This run uses the ASAP7 PDK with modified .lib files. The gates' delay, capacitance and power values were changed, so the results differ from those of the original ASAP7. The other PDK files (.lef, .gds, wire RC) are unchanged.

## src/rtl/mcc_sequencer.sv

```systemverilog
// Multi-cycle fetch/decode/execute/memory/writeback sequencer with req/ack memory
// handshakes, a per-request wait timeout and a retired-instruction counter.
module mcc_sequencer #(
  parameter int          ADDR_W   = 32,
  parameter int          DATA_W   = 32,
  parameter int          PC_STEP  = 4,
  parameter logic [ADDR_W-1:0] RESET_PC = '0,
  parameter int          TIMEOUT  = 15,
  parameter int          CNT_W    = 16
) (
  input  logic              clk,
  input  logic              reset,
  input  logic              run_en,
  output logic              imem_req,
  output logic [ADDR_W-1:0] imem_addr,
  input  logic              imem_ack,
  input  logic [DATA_W-1:0] imem_rdata,
  output logic [DATA_W-1:0] instr,
  output logic              id_valid,
  output logic              ex_en,
  input  logic              is_load,
  input  logic              is_store,
  input  logic              br_taken,
  input  logic [ADDR_W-1:0] br_target,
  input  logic              halt,
  output logic              dmem_req,
  output logic              dmem_we,
  input  logic              dmem_ack,
  input  logic [DATA_W-1:0] dmem_rdata,
  output logic [DATA_W-1:0] mdr,
  output logic              rf_we,
  output logic              w_select,
  output logic [ADDR_W-1:0] pc,
  output logic [CNT_W-1:0]  retired,
  output logic              halted,
  output logic              fault
);

  localparam int WAIT_W = (TIMEOUT > 1) ? $clog2(TIMEOUT) : 1;
  localparam logic [WAIT_W-1:0] LP_TMO_LAST = WAIT_W'((TIMEOUT > 0) ? (TIMEOUT - 1) : 0);

  typedef enum logic [2:0] {
    S_IDLE, S_FETCH, S_DECODE, S_EXECUTE, S_MEM, S_WB, S_HALT, S_FAULT
  } state_t;

  state_t              r_state;
  logic [ADDR_W-1:0]   r_pc;
  logic [DATA_W-1:0]   r_instr;
  logic [DATA_W-1:0]   r_mdr;
  logic [CNT_W-1:0]    r_retired;
  logic [WAIT_W-1:0]   r_wait;
  logic [ADDR_W-1:0]   r_br_target;
  logic                r_is_load;
  logic                r_is_store;
  logic                r_br_taken;
  logic                r_imem_req;
  logic                r_dmem_req;
  logic                r_dmem_we;
  logic                r_id_valid;
  logic                r_ex_en;
  logic                r_rf_we;
  logic                r_w_select;
  logic                r_halted;
  logic                r_fault;

  logic [ADDR_W-1:0]   w_pc_next;
  logic                w_timeout;

  assign w_pc_next = r_br_taken ? r_br_target : (r_pc + ADDR_W'(PC_STEP));
  // The last permitted wait cycle without an ack trips the fault; an ack in that cycle wins.
  assign w_timeout = (TIMEOUT != 0) && (r_wait == LP_TMO_LAST);

  // Sequencer state, datapath registers and registered strobes.
  always_ff @(posedge clk or negedge reset) begin
    if (!reset) begin
      r_state     <= S_IDLE;
      r_pc        <= RESET_PC;
      r_instr     <= '0;
      r_mdr       <= '0;
      r_retired   <= '0;
      r_wait      <= '0;
      r_br_target <= '0;
      r_is_load   <= 1'b0;
      r_is_store  <= 1'b0;
      r_br_taken  <= 1'b0;
      r_imem_req  <= 1'b0;
      r_dmem_req  <= 1'b0;
      r_dmem_we   <= 1'b0;
      r_id_valid  <= 1'b0;
      r_ex_en     <= 1'b0;
      r_rf_we     <= 1'b0;
      r_w_select  <= 1'b0;
      r_halted    <= 1'b0;
      r_fault     <= 1'b0;
    end else begin
      r_id_valid <= 1'b0;
      r_ex_en    <= 1'b0;
      r_rf_we    <= 1'b0;
      case (r_state)
        S_IDLE: begin
          if (run_en) begin
            r_state    <= S_FETCH;
            r_imem_req <= 1'b1;
            r_wait     <= '0;
          end
        end
        S_FETCH: begin
          if (imem_ack) begin
            r_instr    <= imem_rdata;
            r_imem_req <= 1'b0;
            r_id_valid <= 1'b1;
            r_state    <= S_DECODE;
          end else if (w_timeout) begin
            r_imem_req <= 1'b0;
            r_fault    <= 1'b1;
            r_state    <= S_FAULT;
          end else begin
            r_wait <= r_wait + WAIT_W'(1);
          end
        end
        S_DECODE: begin
          r_ex_en <= 1'b1;
          r_state <= S_EXECUTE;
        end
        S_EXECUTE: begin
          // A word flagged as both load and store is handled as a load.
          r_is_load   <= is_load;
          r_is_store  <= is_store & ~is_load;
          r_br_taken  <= br_taken;
          r_br_target <= br_target;
          if (halt) begin
            r_halted <= 1'b1;
            r_state  <= S_HALT;
          end else if (is_load || is_store) begin
            r_dmem_req <= 1'b1;
            r_dmem_we  <= is_store & ~is_load;
            r_wait     <= '0;
            r_state    <= S_MEM;
          end else begin
            r_rf_we    <= 1'b1;
            r_w_select <= 1'b0;
            r_state    <= S_WB;
          end
        end
        S_MEM: begin
          if (dmem_ack) begin
            if (r_is_load) begin
              r_mdr <= dmem_rdata;
            end
            r_dmem_req <= 1'b0;
            r_dmem_we  <= 1'b0;
            r_rf_we    <= ~r_is_store;
            r_w_select <= r_is_load;
            r_state    <= S_WB;
          end else if (w_timeout) begin
            r_dmem_req <= 1'b0;
            r_dmem_we  <= 1'b0;
            r_fault    <= 1'b1;
            r_state    <= S_FAULT;
          end else begin
            r_wait <= r_wait + WAIT_W'(1);
          end
        end
        S_WB: begin
          r_pc       <= w_pc_next;
          r_retired  <= r_retired + CNT_W'(1);
          r_w_select <= 1'b0;
          if (run_en) begin
            r_imem_req <= 1'b1;
            r_wait     <= '0;
            r_state    <= S_FETCH;
          end else begin
            r_state <= S_IDLE;
          end
        end
        S_HALT: begin
          r_state <= S_HALT;
        end
        S_FAULT: begin
          r_state <= S_FAULT;
        end
        default: begin
          r_imem_req <= 1'b0;
          r_dmem_req <= 1'b0;
          r_fault    <= 1'b1;
          r_state    <= S_FAULT;
        end
      endcase
    end
  end

  assign imem_req  = r_imem_req;
  assign imem_addr = r_pc;
  assign instr     = r_instr;
  assign id_valid  = r_id_valid;
  assign ex_en     = r_ex_en;
  assign dmem_req  = r_dmem_req;
  assign dmem_we   = r_dmem_we;
  assign mdr       = r_mdr;
  assign rf_we     = r_rf_we;
  assign w_select  = r_w_select;
  assign pc        = r_pc;
  assign retired   = r_retired;
  assign halted    = r_halted;
  assign fault     = r_fault;

endmodule

```

## config.mk

```make
export PLATFORM = asap7
export DESIGN_NAME = mcc_sequencer
export DESIGN_NICKNAME = d
export VERILOG_FILES = /design/src/rtl/mcc_sequencer.sv
export SDC_FILE = /design/constraint.sdc
export NUM_CORES = 1
export LEC_CHECK = 0
export BC_NLDM_LIB_FILES = /design/modified/asap7sc7p5t_AO_RVT_FF_nldm_211120.lib /design/modified/asap7sc7p5t_INVBUF_RVT_FF_nldm_220122.lib /design/modified/asap7sc7p5t_OA_RVT_FF_nldm_211120.lib /design/modified/asap7sc7p5t_SIMPLE_RVT_FF_nldm_211120.lib /design/modified/asap7sc7p5t_SEQ_RVT_FF_nldm_220123.lib
export BUFFER_PORTS_ARGS = -buffer_cell BUFx2_ASAP7_75t_R
export CAP_MARGIN = 30
export CELL_PAD_IN_SITES_DETAIL_PLACEMENT = 0
export CELL_PAD_IN_SITES_GLOBAL_PLACEMENT = 2
export CORE_MARGIN = 1
export CORE_UTILIZATION = 37
export CORNER = BC
export DETAILED_ROUTE_END_ITERATION = 16
export GPL_TIMING_DRIVEN = 0
export PLACE_DENSITY = 0.87
export SLEW_MARGIN = 30
export SYNTH_ARGS = -nofsm -noshare
export SYNTH_HDL_FRONTEND = slang
export SYNTH_SLANG_ARGS = --single-unit
```

## constraint.sdc

```tcl
# times in ps, capacitances in fF
create_clock -name clk -period 540 [get_ports clk]
set_input_delay 0 -clock clk [delete_from_list [all_inputs] [get_ports clk]]
set_output_delay 0 -clock clk [all_outputs]
set_load 5 [all_outputs]
```

## asap7_excerpts/config.mk

```make
# From asap7/config.mk (excerpt)
# A value set with ?= is a default, which the design's own settings replace.
export DONT_USE_CELLS          = *x1p*_ASAP7* *xp*_ASAP7*
export DONT_USE_CELLS          += SDF* ICG*
export IO_PLACER_H             ?= M4
export IO_PLACER_V             ?= M5
export PLACE_DENSITY ?= 0.60
export MIN_ROUTING_LAYER       ?= M2
export MIN_CLK_ROUTING_LAYER   ?= M4
export MAX_ROUTING_LAYER       ?= M7
```

## asap7_excerpts/tech.lef

```lef
# From asap7/lef/asap7_tech_1x_201209.lef (excerpt)
LAYER M1
  TYPE ROUTING ;
  DIRECTION VERTICAL ;
  PITCH 0.036 ;
  WIDTH 0.018 ;
END M1
LAYER M2
  TYPE ROUTING ;
  DIRECTION HORIZONTAL ;
  WIDTH 0.018 ;
  PITCH 0.045 0.036 ;
END M2
LAYER M3
  TYPE ROUTING ;
  DIRECTION VERTICAL ;
  PITCH 0.036 ;
  WIDTH 0.018 ;
END M3
LAYER M4
  TYPE ROUTING ;
  DIRECTION HORIZONTAL ;
  PITCH 0.048 ;
  WIDTH 0.024 ;
END M4
LAYER M5
  TYPE ROUTING ;
  DIRECTION VERTICAL ;
  PITCH 0.048 ;
  WIDTH 0.024 ;
END M5
LAYER M6
  TYPE ROUTING ;
  DIRECTION HORIZONTAL ;
  PITCH 0.064 ;
  WIDTH 0.032 ;
END M6
LAYER M7
  TYPE ROUTING ;
  DIRECTION VERTICAL ;
  PITCH 0.064 ;
  WIDTH 0.032 ;
  TYPE ROUTING ;
  DIRECTION VERTICAL ;
END M7
# From asap7/lef/asap7sc7p5t_28_R_1x_220121a.lef (excerpt)
SITE asap7sc7p5t
  CLASS CORE ;
  SIZE 0.054 BY 0.270 ;
END asap7sc7p5t
```

## asap7_excerpts/setRC.tcl

```tcl
# From asap7/setRC.tcl (excerpt)
# Resistance in kohm and capacitance in fF, per um of wire. Final timing uses extracted values instead.
set_layer_rc -layer M2 -resistance 4.62311E-02 -capacitance 1.84542E-01
set_layer_rc -layer M3 -resistance 3.63251E-02 -capacitance 1.53955E-01
set_layer_rc -layer M4 -resistance 2.03083E-02 -capacitance 1.89434E-01
set_layer_rc -layer M5 -resistance 1.93005E-02 -capacitance 1.71593E-01
set_layer_rc -layer M6 -resistance 1.18619E-02 -capacitance 1.76146E-01
set_layer_rc -layer M7 -resistance 1.25311E-02 -capacitance 1.47030E-01
set_wire_rc -signal -resistance 3.23151E-02 -capacitance 1.73323E-01
set_wire_rc -clock -resistance 5.13971E-02 -capacitance 1.44549E-01
```

## asap7_excerpts/modified/cells.lib

```liberty
/* Modified .lib (not the original ASAP7 values) */
/* Excerpt of the modified library that the flow read. Cells: for some kinds of gate, the type with
   the most instances after synthesis of run 1. It also covers part of the worst setup path after
   synthesis of run 1. Some of that path's arcs have their delay table, with only the index points
   near the path's slews and loads. The other tables are samples, cut to their first index points.
   Units and nominal conditions, the same in each file, are given once. Everything else is left out.
   */
/* /design/modified/asap7sc7p5t_AO_RVT_FF_nldm_211120.lib (modified) */
library (asap7sc7p5t_AO_RVT_FF_nldm_211120) {
  delay_model : table_lookup;
  capacitive_load_unit (1,ff);
  leakage_power_unit : "1pW";
  time_unit : "1ps";
  voltage_unit : "1V";
  nom_voltage : 0.77;
  lu_table_template (delay_template_7x7_x1) {
    variable_1 : input_net_transition;
    variable_2 : total_output_net_capacitance;
  }
  power_lut_template (power_template_7x7_x1) {
    variable_1 : input_transition_time;
    variable_2 : total_output_net_capacitance;
  }
  cell (AO21x1_ASAP7_75t_R) {
    area : 0.08748;
    leakage_power () {
      value : 92.6771;
    }
    pin (Y) {
      direction : output;
      function : "(A1 * A2) + (B)";
      max_capacitance : 46.08;
      timing () {
        related_pin : "A1";
        timing_sense : positive_unate;
        timing_type : combinational;
        cell_rise (delay_template_7x7_x1) {
          index_1 ("5, 10, 20");
          index_2 ("0.72, 1.44, 2.88");
          values ( \
            "12.1824, 14.4298, 18.4553", \
            "13.0499, 15.3009, 19.321", \
            "14.4861, 16.7783, 20.8412" \
          );
        }
      }
      internal_power () {
        related_pin : "B";
        when : "(!A1 * !A2)";
        rise_power (power_template_7x7_x1) {
          index_1 ("5, 10, 20");
          index_2 ("0.72, 1.44");
          values ( \
            "0.110861, 0.116076", \
            "0.105538, 0.10983", \
            "0.102421, 0.106311" \
          );
        }
      }
    }
    pin (A1) {
      direction : input;
      capacitance : 0.613808;
    }
    pin (A2) {
      direction : input;
      capacitance : 0.627831;
    }
    pin (B) {
      direction : input;
      capacitance : 0.628118;
    }
  }
}
/* /design/modified/asap7sc7p5t_INVBUF_RVT_FF_nldm_220122.lib (modified) */
library (asap7sc7p5t_INVBUF_RVT_FF_nldm_211120) {
  lu_table_template (delay_template_7x7_x1) {
    variable_1 : input_net_transition;
    variable_2 : total_output_net_capacitance;
  }
  power_lut_template (power_template_7x7_x1) {
    variable_1 : input_transition_time;
    variable_2 : total_output_net_capacitance;
  }
  cell (BUFx2_ASAP7_75t_R) {
    area : 0.0729;
    leakage_power () {
      value : 56.5361;
    }
    pin (Y) {
      direction : output;
      function : "A";
      max_capacitance : 92.16;
      internal_power () {
        related_pin : "A";
        rise_power (power_template_7x7_x1) {
          index_1 ("5, 10");
          index_2 ("1.44, 2.88, 5.76");
          values ( \
            "0.209536, 0.219098, 0.229247", \
            "0.203264, 0.21159, 0.221252" \
          );
        }
      }
    }
    pin (A) {
      direction : input;
      capacitance : 0.623205;
    }
  }
  cell (BUFx6f_ASAP7_75t_R) {
    area : 0.1458;
    pin (Y) {
      direction : output;
      function : "A";
      max_capacitance : 184.32;
      timing () {
        related_pin : "A";
        timing_sense : positive_unate;
        timing_type : combinational;
        cell_fall (delay_template_7x7_x1) {
          index_1 ("10, 20");
          index_2 ("5.76, 11.52, 23.04");
          values ( \
            "16.033, 18.9872, 24.1789", \
            "19.3506, 22.2507, 27.4395" \
          );
        }
      }
    }
    pin (A) {
      direction : input;
      capacitance : 1.43981;
    }
  }
  cell (INVx1_ASAP7_75t_R) {
    area : 0.04374;
    leakage_power () {
      value : 21.8529;
    }
    pin (Y) {
      direction : output;
      function : "!A";
      max_capacitance : 46.08;
      timing () {
        related_pin : "A";
        timing_sense : negative_unate;
        timing_type : combinational;
        cell_rise (delay_template_7x7_x1) {
          index_1 ("5, 10, 20");
          index_2 ("0.72, 1.44, 2.88");
          values ( \
            "5.66287, 7.81609, 12.0325", \
            "7.27438, 9.64965, 13.847", \
            "9.55497, 12.7101, 17.6817" \
          );
        }
      }
    }
    pin (A) {
      direction : input;
      capacitance : 0.64953;
    }
  }
}
/* /design/modified/asap7sc7p5t_OA_RVT_FF_nldm_211120.lib (modified) */
library (asap7sc7p5t_OA_RVT_FF_nldm_211120) {
  lu_table_template (delay_template_7x7_x1) {
    variable_1 : input_net_transition;
    variable_2 : total_output_net_capacitance;
  }
  cell (OAI21x1_ASAP7_75t_R) {
    area : 0.11664;
    leakage_power () {
      value : 76.9227;
    }
    pin (Y) {
      direction : output;
      function : "(!A1 * !A2) + (!B)";
      max_capacitance : 46.08;
      timing () {
        related_pin : "A1";
        timing_sense : negative_unate;
        timing_type : combinational;
        cell_rise (delay_template_7x7_x1) {
          index_1 ("5, 10");
          index_2 ("0.72, 1.44");
          values ( \
            "4.95567, 6.20103", \
            "5.93419, 7.16001" \
          );
        }
      }
    }
    pin (A1) {
      direction : input;
      capacitance : 1.42509;
    }
    pin (A2) {
      direction : input;
      capacitance : 1.24076;
    }
    pin (B) {
      direction : input;
      capacitance : 1.58572;
    }
  }
}
/* /design/modified/asap7sc7p5t_SIMPLE_RVT_FF_nldm_211120.lib (modified) */
library (asap7sc7p5t_SIMPLE_RVT_FF_nldm_250407) {
  lu_table_template (delay_template_7x7) {
    variable_1 : input_net_transition;
    variable_2 : total_output_net_capacitance;
  }
  cell (AND3x1_ASAP7_75t_R) {
    area : 0.08748;
    cell_leakage_power : 52.2307;
    leakage_power () {
      value : 52.2307;
    }
    pin (Y) {
      direction : output;
      function : "(A * B * C)";
      max_capacitance : 46.08;
    }
    pin (A) {
      direction : input;
      capacitance : 0.705588;
    }
    pin (B) {
      direction : input;
      capacitance : 0.661443;
    }
    pin (C) {
      direction : input;
      capacitance : 0.69705;
    }
  }
  cell (AND3x2_ASAP7_75t_R) {
    area : 0.10206;
    pin (Y) {
      direction : output;
      function : "(A * B * C)";
      max_capacitance : 92.16;
      timing () {
        related_pin : "B";
        timing_sense : positive_unate;
        timing_type : combinational;
        cell_fall (delay_template_7x7) {
          index_1 ("5, 10, 20");
          index_2 ("1.44, 2.88, 5.76");
          values ( \
            "13.5459, 15.8314, 19.8094", \
            "15.3875, 17.6745, 21.6623", \
            "18.7275, 21.0324, 25.0375" \
          );
        }
      }
    }
    pin (A) {
      direction : input;
      capacitance : 0.706456;
    }
    pin (B) {
      direction : input;
      capacitance : 0.661322;
    }
    pin (C) {
      direction : input;
      capacitance : 0.697159;
    }
  }
  cell (NAND2x1_ASAP7_75t_R) {
    area : 0.08748;
    cell_leakage_power : 62.7996;
    leakage_power () {
      value : 62.7996;
    }
    pin (Y) {
      direction : output;
      function : "(!A) + (!B)";
      max_capacitance : 46.08;
      timing () {
        related_pin : "A";
        timing_sense : negative_unate;
        timing_type : combinational;
        cell_rise (delay_template_7x7) {
          index_1 ("5, 10");
          index_2 ("0.72, 1.44");
          values ( \
            "5.50601, 6.92761", \
            "6.66973, 8.09982" \
          );
        }
      }
    }
    pin (A) {
      direction : input;
      capacitance : 1.20846;
    }
    pin (B) {
      direction : input;
      capacitance : 1.21022;
    }
  }
  cell (NOR2x1_ASAP7_75t_R) {
    area : 0.08748;
    cell_leakage_power : 46.3316;
    leakage_power () {
      value : 46.3316;
    }
    pin (Y) {
      direction : output;
      function : "(!A * !B)";
      max_capacitance : 46.08;
      timing () {
        related_pin : "A";
        timing_sense : negative_unate;
        timing_type : combinational;
        cell_rise (delay_template_7x7) {
          index_1 ("5, 10");
          index_2 ("0.72, 1.44, 2.88");
          values ( \
            "5.07968, 6.49394, 9.26006", \
            "5.9921, 7.4515, 10.2315" \
          );
        }
      }
    }
    pin (A) {
      direction : input;
      capacitance : 1.1766;
    }
    pin (B) {
      direction : input;
      capacitance : 1.19253;
    }
  }
  cell (OR3x1_ASAP7_75t_R) {
    area : 0.08748;
    cell_leakage_power : 68.4383;
    leakage_power () {
      value : 68.4383;
    }
    pin (Y) {
      direction : output;
      function : "(A) + (B) + (C)";
      max_capacitance : 46.08;
    }
    pin (A) {
      direction : input;
      capacitance : 0.77136;
    }
    pin (B) {
      direction : input;
      capacitance : 0.723561;
    }
    pin (C) {
      direction : input;
      capacitance : 0.762596;
    }
  }
  cell (OR4x1_ASAP7_75t_R) {
    area : 0.10206;
    pin (Y) {
      direction : output;
      function : "(A) + (B) + (C) + (D)";
      max_capacitance : 46.08;
      timing () {
        related_pin : "B";
        timing_sense : positive_unate;
        timing_type : combinational;
        cell_fall (delay_template_7x7) {
          index_1 ("5, 10");
          index_2 ("0.72, 1.44, 2.88");
          values ( \
            "21.6011, 24.2247, 28.5034", \
            "22.4641, 25.0808, 29.3587" \
          );
        }
      }
    }
    pin (A) {
      direction : input;
      capacitance : 0.775177;
    }
    pin (B) {
      direction : input;
      capacitance : 0.724101;
    }
    pin (C) {
      direction : input;
      capacitance : 0.722554;
    }
    pin (D) {
      direction : input;
      capacitance : 0.743923;
    }
  }
  cell (OR5x1_ASAP7_75t_R) {
    area : 0.11664;
    pin (Y) {
      direction : output;
      function : "(A) + (B) + (C) + (D) + (E)";
      max_capacitance : 46.08;
      timing () {
        related_pin : "E";
        timing_sense : positive_unate;
        timing_type : combinational;
        cell_fall (delay_template_7x7) {
          index_1 ("10, 20, 40");
          index_2 ("0.72, 1.44, 2.88");
          values ( \
            "29.4329, 32.3151, 37.013", \
            "30.7565, 33.6409, 38.3322", \
            "32.9202, 35.8181, 40.5142" \
          );
        }
      }
    }
    pin (A) {
      direction : input;
      capacitance : 0.669461;
    }
    pin (B) {
      direction : input;
      capacitance : 0.616524;
    }
    pin (C) {
      direction : input;
      capacitance : 0.614159;
    }
    pin (D) {
      direction : input;
      capacitance : 0.614638;
    }
    pin (E) {
      direction : input;
      capacitance : 0.662746;
    }
  }
  cell (TIEHIx1_ASAP7_75t_R) {
    area : 0.04374;
    cell_leakage_power : 0.570798;
    leakage_power () {
      value : 0.570798;
    }
    pin (H) {
      direction : output;
      function : "1";
    }
  }
  cell (XNOR2x2_ASAP7_75t_R) {
    area : 0.16038;
    cell_leakage_power : 142.016;
    leakage_power () {
      value : 142.016;
    }
    pin (Y) {
      direction : output;
      function : "(A * B) + (!A * !B)";
      max_capacitance : 92.16;
      timing () {
        related_pin : "A";
        timing_sense : non_unate;
        timing_type : combinational;
        cell_rise (delay_template_7x7) {
          index_1 ("5, 10, 20");
          index_2 ("1.44, 2.88");
          values ( \
            "24.4677, 27.1432", \
            "25.831, 28.5129", \
            "28.2172, 30.8957" \
          );
        }
      }
    }
    pin (A) {
      direction : input;
      capacitance : 0.984838;
    }
    pin (B) {
      direction : input;
      capacitance : 0.923049;
    }
  }
}
/* /design/modified/asap7sc7p5t_SEQ_RVT_FF_nldm_220123.lib (modified) */
library (asap7sc7p5t_SEQ_RVT_FF_nldm_220123) {
  lu_table_template (delay_template_7x7) {
    variable_1 : input_net_transition;
    variable_2 : total_output_net_capacitance;
  }
  power_lut_template (passive_power_template_7x1) {
    variable_1 : input_transition_time;
  }
  cell (DFFASRHQNx1_ASAP7_75t_R) {
    area : 0.37908;
    leakage_power () {
      value : 240.245;
    }
    pin (QN) {
      direction : output;
      function : "IQN";
      max_capacitance : 46.08;
      timing () {
        related_pin : "CLK";
        timing_sense : non_unate;
        timing_type : rising_edge;
        cell_fall (delay_template_7x7) {
          index_1 ("5, 10");
          index_2 ("0.72, 1.44, 2.88");
          values ( \
            "33.9658, 37.6099, 43.4836", \
            "35.3908, 39.0394, 44.9139" \
          );
        }
      }
    }
    pin (CLK) {
      direction : input;
      capacitance : 0.467931;
      internal_power () {
        when : "(!D * !RESETN * !SETN * !QN)";
        rise_power (passive_power_template_7x1) {
          index_1 ("5, 10, 20");
          values ( \
            "0.371295, 0.365923, 0.360719" \
          );
        }
      }
    }
    pin (D) {
      direction : input;
      capacitance : 0.579789;
    }
    pin (RESETN) {
      direction : input;
      capacitance : 0.746705;
    }
    pin (SETN) {
      direction : input;
      capacitance : 1.08295;
    }
    ff (IQN,IQNN) {
      clear : "!SETN";
      clocked_on : "CLK";
      next_state : "!D";
      preset : "!RESETN";
    }
  }
}
```

The following results are with the modified .lib, not the original.
======== The excerpt's cells in the synthesized netlist of run 1 ========
cells by type
  cell type                      number  total area (um2)
  DFFASRHQNx1                    163     61.790
  INVx1                          134     5.861
  AO21x1                         121     10.585
  BUFx2                          82      5.978
  AND3x1                         49      4.287
  NOR2x1                         45      3.937
  OR3x1                          32      2.799
  OR4x1                          31      3.164
  OAI21x1                        16      1.866
  NAND2x1                        14      1.225
  XNOR2x2                        11      1.764
  OR5x1                          10      1.166
  BUFx6f                         2       0.292
  AND3x2                         2       0.204
  TIEHIx1                        1       0.044
  types not in the excerpt (24)  146     16.782
  total                          859     121.743

======== Slew, load and delay along the worst setup path after synthesis of run 1 ========
Ideal clock, no wire load.
start of the path
  path type ............................... flip-flop to flip-flop
  clock arrival at the launching flip-flop .. 0.0 ps
arcs
  cell type    pins       transitions   slew at the input (ps)  load capacitance (fF)  cell delay (ps)  arrival at the output (ps)
  DFFASRHQNx1  CLK -> QN  rise -> fall  0.0                     1.44                   36.2             36.2
  BUFx6f       A -> Y     fall -> fall  17.7                    6.04                   18.7             54.9
  OR4x1        B -> Y     fall -> fall  9.4                     2.11                   27.0             81.9
  BUFx6f       A -> Y     fall -> fall  15.8                    8.59                   19.4             101.3
  OR4x2        D -> Y     fall -> fall  11.6                    4.77                   35.8             137.1
  OR3x2        A -> Y     fall -> fall  19.0                    6.11                   31.5             168.6
  OR5x1        E -> Y     fall -> fall  20.0                    0.65                   30.5             199.1
  AND3x2       B -> Y     fall -> fall  10.3                    0.58                   14.1             213.2
at the end point
  data arrival time ....................... 213.2 ps
  data required time ...................... 535.4 ps
  setup slack ............................. 322.2 ps

The following results are with the modified .lib, not the original.
==> flow_summary.json, run 1 <==
{
  "ys_seq_elements": 163,
  "cts_inserted_buffers": 17,
  "slew_headroom_pct": 42.3,
  "timing.final.max_slew_violations": 0,
  "reg2regPathDepth": 9,
  "die_area_um2": 406,
  "nets": 1862,
  "grt-ovfl-total": 0,
  "r2r_end": "instr[20]",
  "post_dp_cell_area_um2": 152,
  "cts_tree": "built",
  "synth_top_area_share_pct": 50.8,
  "hp-class": "in -> async",
  "rr_startpoint": "r_state[1]",
  "die_w_um": 20.1,
  "final_area_um2": 192,
  "timing.hold.ws_ps": -1.04,
  "worst_path_max_delay_cell": "OR4x1",
  "path_class": "reg -> reg",
  "ir_worst_vdd_mv": 4.69,
  "grt_pass1_wl_mm": 5.05,
  "tightest_slew_ps": 184,
  "wl_per_cell_um": 1.78,
  "min_period_ps": 269,
  "finalCritPeriodShare_pct": 49.7,
  "drive_gt1_share_pct": 52.8,
  "clockBufferDepth": 2,
  "netlist_area_um2": 122,
  "drt_pass1_iterations": 4,
  "synthesis.instances": 859,
  "grt_max_degree": 64,
  "crit_chain": "BUFx2 > INVx2 > OR4x1 > INVx2 > BUFx2 > AND2x2 > BUFx2 > AO21x1 > BUFx2",
  "start_util_pct": 37.8,
  "cp_max_fo": 10,
  "vias": 11300,
  "portBuffers": 257,
  "setup_violations": 0,
  "dp_hpwl_mm": 2.29,
  "synth_area_leader_cell": "DFFASRHQNx1",
  "drc": 0,
  "num_io_pins": 258,
  "crit_path_max_incr_delay_ps": 43,
  "root_buffer": "BUFx4",
  "status": "finished, violations left",
  "path_clk_slew_ps": 14,
  "synth.distinct_cells": 39,
  "start_kind": "register",
  "ys.flop_type": "DFFASRHQNx1",
  "async_flop_share_pct": 100,
  "ys_top_cells_by_area": "DFFASRHQNx1 51%, AO21x1 8.7%, BUFx2 4.9%",
  "endpoint_kind": "register",
  "grt_usage_pct": 9.66,
  "fmax_mhz": 3720,
  "seq_area_frac_synth_pct": 50.8,
  "totalWireLength_mm": 3.38,
  "cts_sinks": 163,
  "finalSetupTns_ps": 0,
  "violations": "hold timing",
  "vias_per_cell": 5.97,
  "cap_violations": 0,
  "row_count": 66,
  "power.density_nw_per_um2": 15700,
  "placedCellCount": 1412,
  "cts_resized": 0,
  "die_y_um": 20.1,
  "avgSynthCellArea_um2": 0.142,
  "htree_levels": 4,
  "instances_no_fill": 1902,
  "clock_latency_ps": 71,
  "required_ps": 596,
  "place_congestion": 0.550,
  "leakagePower_uw": 0.0851,
  "hold_viol_final": 3,
  "reg2reg_slack_ps": 271,
  "core_area_um2": 322,
  "yosys_warnings": 1,
  "antenna_cells": 0,
  "grt_pass1_vias": 10100,
  "cp_common_cell": "BUFx2",
  "critPathArrivalTime_ps": 325,
  "rsz0062_at_grt": "false",
  "critPathLaunch": "r_state[1]",
  "power_uw": 3010,
  "first_iter_violations": 255,
  "area_growth_pct": 57.5,
  "antenna_left": 0,
  "clock_skew_ps": 4.94
}
[power by group]
group | internal (µW) | switching [µW]
clock | 282 | 188
sequential | 761 | 137
combinational | 742 | 897
[area by class of cell]
cell class / instances / area, µm²
fillers: 1826 / 131
flip-flops and latches: 163 / 61.8
repair buffers: 717 / 52.8
multi-input cells: 473 / 47.5
tie cells: 163 / 7.13
plain buffers: 86 / 6.47
inverters: 136 / 5.98
clock buffers: 25 / 5.61
well taps: 132 / 3.85
clock inverters: 7 / 0.612
[layer usage]
layer | wire length (µm) | global-route usage (%) | share of wire [%]
M3 | 1710 | 19.7 | 51
M2 | 1200 | 20.7 | 36
M6 | 0 | 0 | 0
M5 | 160 | 3.38 | 4.7
M4 | 309 | 3.57 | 9.1
M7 | 0 | 0 | 0
[critical path, delay by kind of cell (launching register included)]
| family | cells | cell delay (ps) |
|---|---|---|
| flip-flops | 1 | 36 |
| buffers and inverters | 6 | 135 |
| AO/OA/AOI/OAI | 1 | 11 |
| AND/OR/NAND/NOR | 2 | 65 |
[synth_stat cells (14+ instances only)]
| master | count |
|---|---|
| NAND2x1 | 14 |
| DFFASRHQNx1 | 163 |
| OAI21x1 | 16 |
| INVx1 | 134 |
| AND3x1 | 49 |
| OR4x1 | 31 |
| AOI22x1 | 14 |
| AO21x1 | 121 |
| NOR2x1 | 45 |
| BUFx2 | 82 |
| AND2x2 | 46 |
| OA21x2 | 14 |
| OR3x1 | 32 |
[kinds of logic after synthesis]
kind of cell / Yosys count / share of synthesized area [%]
simple gates: 253 / 19.5
buf+inv: 222 / 10.2
compound gates: 206 / 17.6
flops: 163 / 50.8
xor+xnor: 14 / 1.88
other cells: 1 / 0.0359
[stage by stage]
| step | setup WS (ps) | util [%] |
|---|---|---|
| global route | 261 | 59.5 |
| detailed placement | 304 | 47.2 |
| finish | 271 | 59.5 |
| CTS | 278 | 55.7 |
| global placement | 302 | 47.0 |
| floorplan | 322 | - |
[what timing repair did]
action | 4_1_cts | 5_1_grt
setup buffers | 0 | 0
endpoints found under the setup margin | 0 | 0
hold buffers | 292 | 166
hold endpoints to repair | 275 | 70
[cell usage in the layout (no fill, tap or decap), drive strengths merged, types with 16 or more instances in the layout]
cell type  instances
BUF              828
DFFASRHQN        163
TIEHI            163
INV              143
AO21             121
AND3              51
AND2              46
NOR2              45
OR3               33
OR4               32
OAI21             16
[state kept, by name, indices dropped and copies added (netlist names), 3 cells and up]
signal / cells
retired: 16
instr: 32
mdr: 32
r_wait: 4
imem_addr: 32
r_br_target: 32
r_state: 3
[how the worst max path moves through the flow]
stage	slack, ps	end	cells after the start
finish	271	instr[20]	9
global route	261	instr[21]	9
CTS	278	instr[8]	9
detailed placement	304	instr[24]	7
floorplan	322	imem_addr[25]	7
global placement	302	instr[20]	7
No activity file was read; power rests on OpenSTA's default activity.
==> inputs of run 2 (changes only) <==
--- a/config.mk
+++ b/config.mk
@@ -11,11 +11,11 @@
 export CELL_PAD_IN_SITES_DETAIL_PLACEMENT = 0
 export CELL_PAD_IN_SITES_GLOBAL_PLACEMENT = 2
 export CORE_MARGIN = 1
-export CORE_UTILIZATION = 37
+export CORE_UTILIZATION = 35
 export CORNER = BC
 export DETAILED_ROUTE_END_ITERATION = 16
 export GPL_TIMING_DRIVEN = 0
-export PLACE_DENSITY = 0.87
+export PLACE_DENSITY = 0.84
 export SLEW_MARGIN = 30
 export SYNTH_ARGS = -nofsm -noshare
 export SYNTH_HDL_FRONTEND = slang
==> constraint.sdc (replaced) <==
# times in ps, capacitances in fF
create_clock -name clk -period 280 [get_ports clk]
set_input_delay 0 -clock clk [delete_from_list [all_inputs] [get_ports clk]]
set_output_delay 0 -clock clk [all_outputs]
set_load 5 [all_outputs]
The following results are with the modified .lib, not the original.
==> flow_summary.json, run 2 (synthesis results as in run 1) <==
{
  "status": "finished clean",
  "rsz0062_at_grt": "false",
  "portBuffers": 257,
  "drive_gt1_share_pct": 52.9,
  "critPathArrivalTime_ps": 321,
  "ir_worst_vdd_mv": 8.88,
  "reg2reg_slack_ps": 15,
  "die_y_um": 20.7,
  "leakagePower_uw": 0.0843,
  "path_clk_slew_ps": 14,
  "hold_viol_final": 0,
  "endpoint_kind": "register",
  "area_growth_pct": 56.7,
  "wl_per_cell_um": 1.80,
  "worst_slack_ps": 14.5,
  "root_buffer": "BUFx4",
  "pre_cts_ws_ps": 45.7,
  "crit_cells": 9,
  "timing.hold.ws_ps": 4.40,
  "grt_usage_pct": 9.33,
  "power.internal_uw": 3320,
  "drt_pass1_iterations": 4,
  "required_ps": 336,
  "fmax_mhz": 3770,
  "setup_violations": 0,
  "antenna_cells": 0,
  "vias": 11400,
  "hold_depth": 7,
  "cp_num_buf_inv": 6,
  "finalSetupTns_ps": 0,
  "place_congestion": 0.565,
  "cts_tree": "built",
  "clockBufferDepth": 2,
  "crit_family": "buffers and inverters",
  "placedCellCount": 1416,
  "nets": 1864,
  "min_from": "dmem_rdata[12]",
  "cts_hold_buf": 293,
  "postCtsSetupRepairBufs": 0,
  "slew_headroom_pct": 54.0,
  "row_count": 68,
  "hp-class": "in -> reg",
  "cp_common_cell": "BUFx2",
  "die_area_um2": 426,
  "instances_no_fill": 1908,
  "first_iter_violations": 157,
  "finalCritPeriodShare_pct": 94.8,
  "start_kind": "register",
  "pwr-share-seq_pct": 30.6,
  "reg2regPathDepth": 9,
  "p_sw_share_pct": 41.4,
  "cts_sinks": 163,
  "grt-ovfl-total": 0,
  "tightest_slew_ps": 147,
  "clock_skew_ps": 4.24,
  "power.density_nw_per_um2": 29700,
  "grt_pass1_wl_mm": 5.11,
  "cap_violations": 0,
  "switching_power_uw": 2350,
  "cp_max_fo": 10,
  "timing.final.max_slew_violations": 0,
  "grt_pass1_vias": 10200,
  "antenna_left": 0,
  "cts_resized": 0,
  "path_class": "reg -> reg",
  "clock_latency_ps": 70,
  "critPathLaunch": "r_state[1]",
  "m4_length_um": 282,
  "final_cell_mix": "800 x BUFx2, 163 x DFFASRHQNx1, 163 x TIEHIx1",
  "min_period_ps": 265,
  "vias_per_cell": 5.97,
  "crit_chain": "BUFx2 > INVx2 > OR4x1 > INVx2 > BUFx2 > AND2x2 > BUFx2 > AO21x1 > BUFx2",
  "drc": 0,
  "core_area_um2": 341,
  "cts_inserted_buffers": 17,
  "final_common_cell": "BUFx2",
  "grt_max_degree": 65,
  "die_w_um": 20.7,
  "num_io_pins": 258,
  "dp_hpwl_mm": 2.32,
  "route.m3.wl_mm": 1.75,
  "htree_levels": 4,
  "totalWireLength_mm": 3.43,
  "crit_path_max_incr_delay_ps": 43,
  "pwr-share-clk_pct": 13.5,
  "worst_path_max_delay_cell": "OR4x1",
  "start_util_pct": 35.7,
  "rr_startpoint": "r_state[1]",
  "power_frac_comb_pct": 55.9,
  "wl_m2_mm": 1.25
}
==> run 2: power groups by stage <==
| stage | Sequential (µW) | Combinational (µW) | Clock (µW) |
|---|---|---|---|
| final | 1730 | 3170 | 764 |
| after global routing | 1750 | 3300 | 801 |
| after global placement | 1760 | 2700 | 0 |
| after detailed placement | 1750 | 2710 | 0 |
| after CTS | 1730 | 3030 | 775 |
| after floorplan | 1710 | 2110 | 0 |
==> run 2: per-layer routing <==
metal | global-route usage (%) | part of all wire, % | vias up
M5 | 3.37 | 4.3 | 0
M7 | 0 | 0 | -
M4 | 3.27 | 8.2 | 157
M3 | 19.1 | 51 | 638
M1 | - | - | 4446
M6 | 0 | 0 | 0
M2 | 20.0 | 36 | 6141
==> run 2: final timing paths <==
kind,endpoint
max in group asynchronous,mdr[4]
worst min register to register,fault
worst max-delay path,instr[19]
worst max register to register,instr[19]
min in group asynchronous,retired[14]
worst min-delay path,mdr[12]
==> run 2: per-stage QoR <==
step	cell area, µm²	total power, µW	utilization (%)
after floorplan	129	3830	-
after global placement	152	4450	44.4
after detailed placement	152	4460	44.6
after CTS	179	5540	52.4
after global routing	191	5850	55.9
final	191	5660	55.9
==> run 2: area by class of cell <==
type | count | area, µm²
Clock inverter | 9 | 0.758
Multi-Input combinational cell | 473 | 47.5
Inverter | 136 | 5.98
Fill cell | 1807 | 150
Buffer | 86 | 6.47
Clock buffer | 23 | 4.27
Tap cell | 136 | 3.97
Tie cell | 163 | 7.13
Sequential cell | 163 | 61.8
Timing Repair Buffer | 719 | 53.0
==> run 2: worst register-to-register path: cells and delay by family (launching register included) <==
kind | cells | stage delay (ps)
AND/OR/NAND/NOR | 2 | 67
AO/OA/AOI/OAI | 1 | 11
buffers and inverters | 6 | 137
flip-flops | 1 | 36
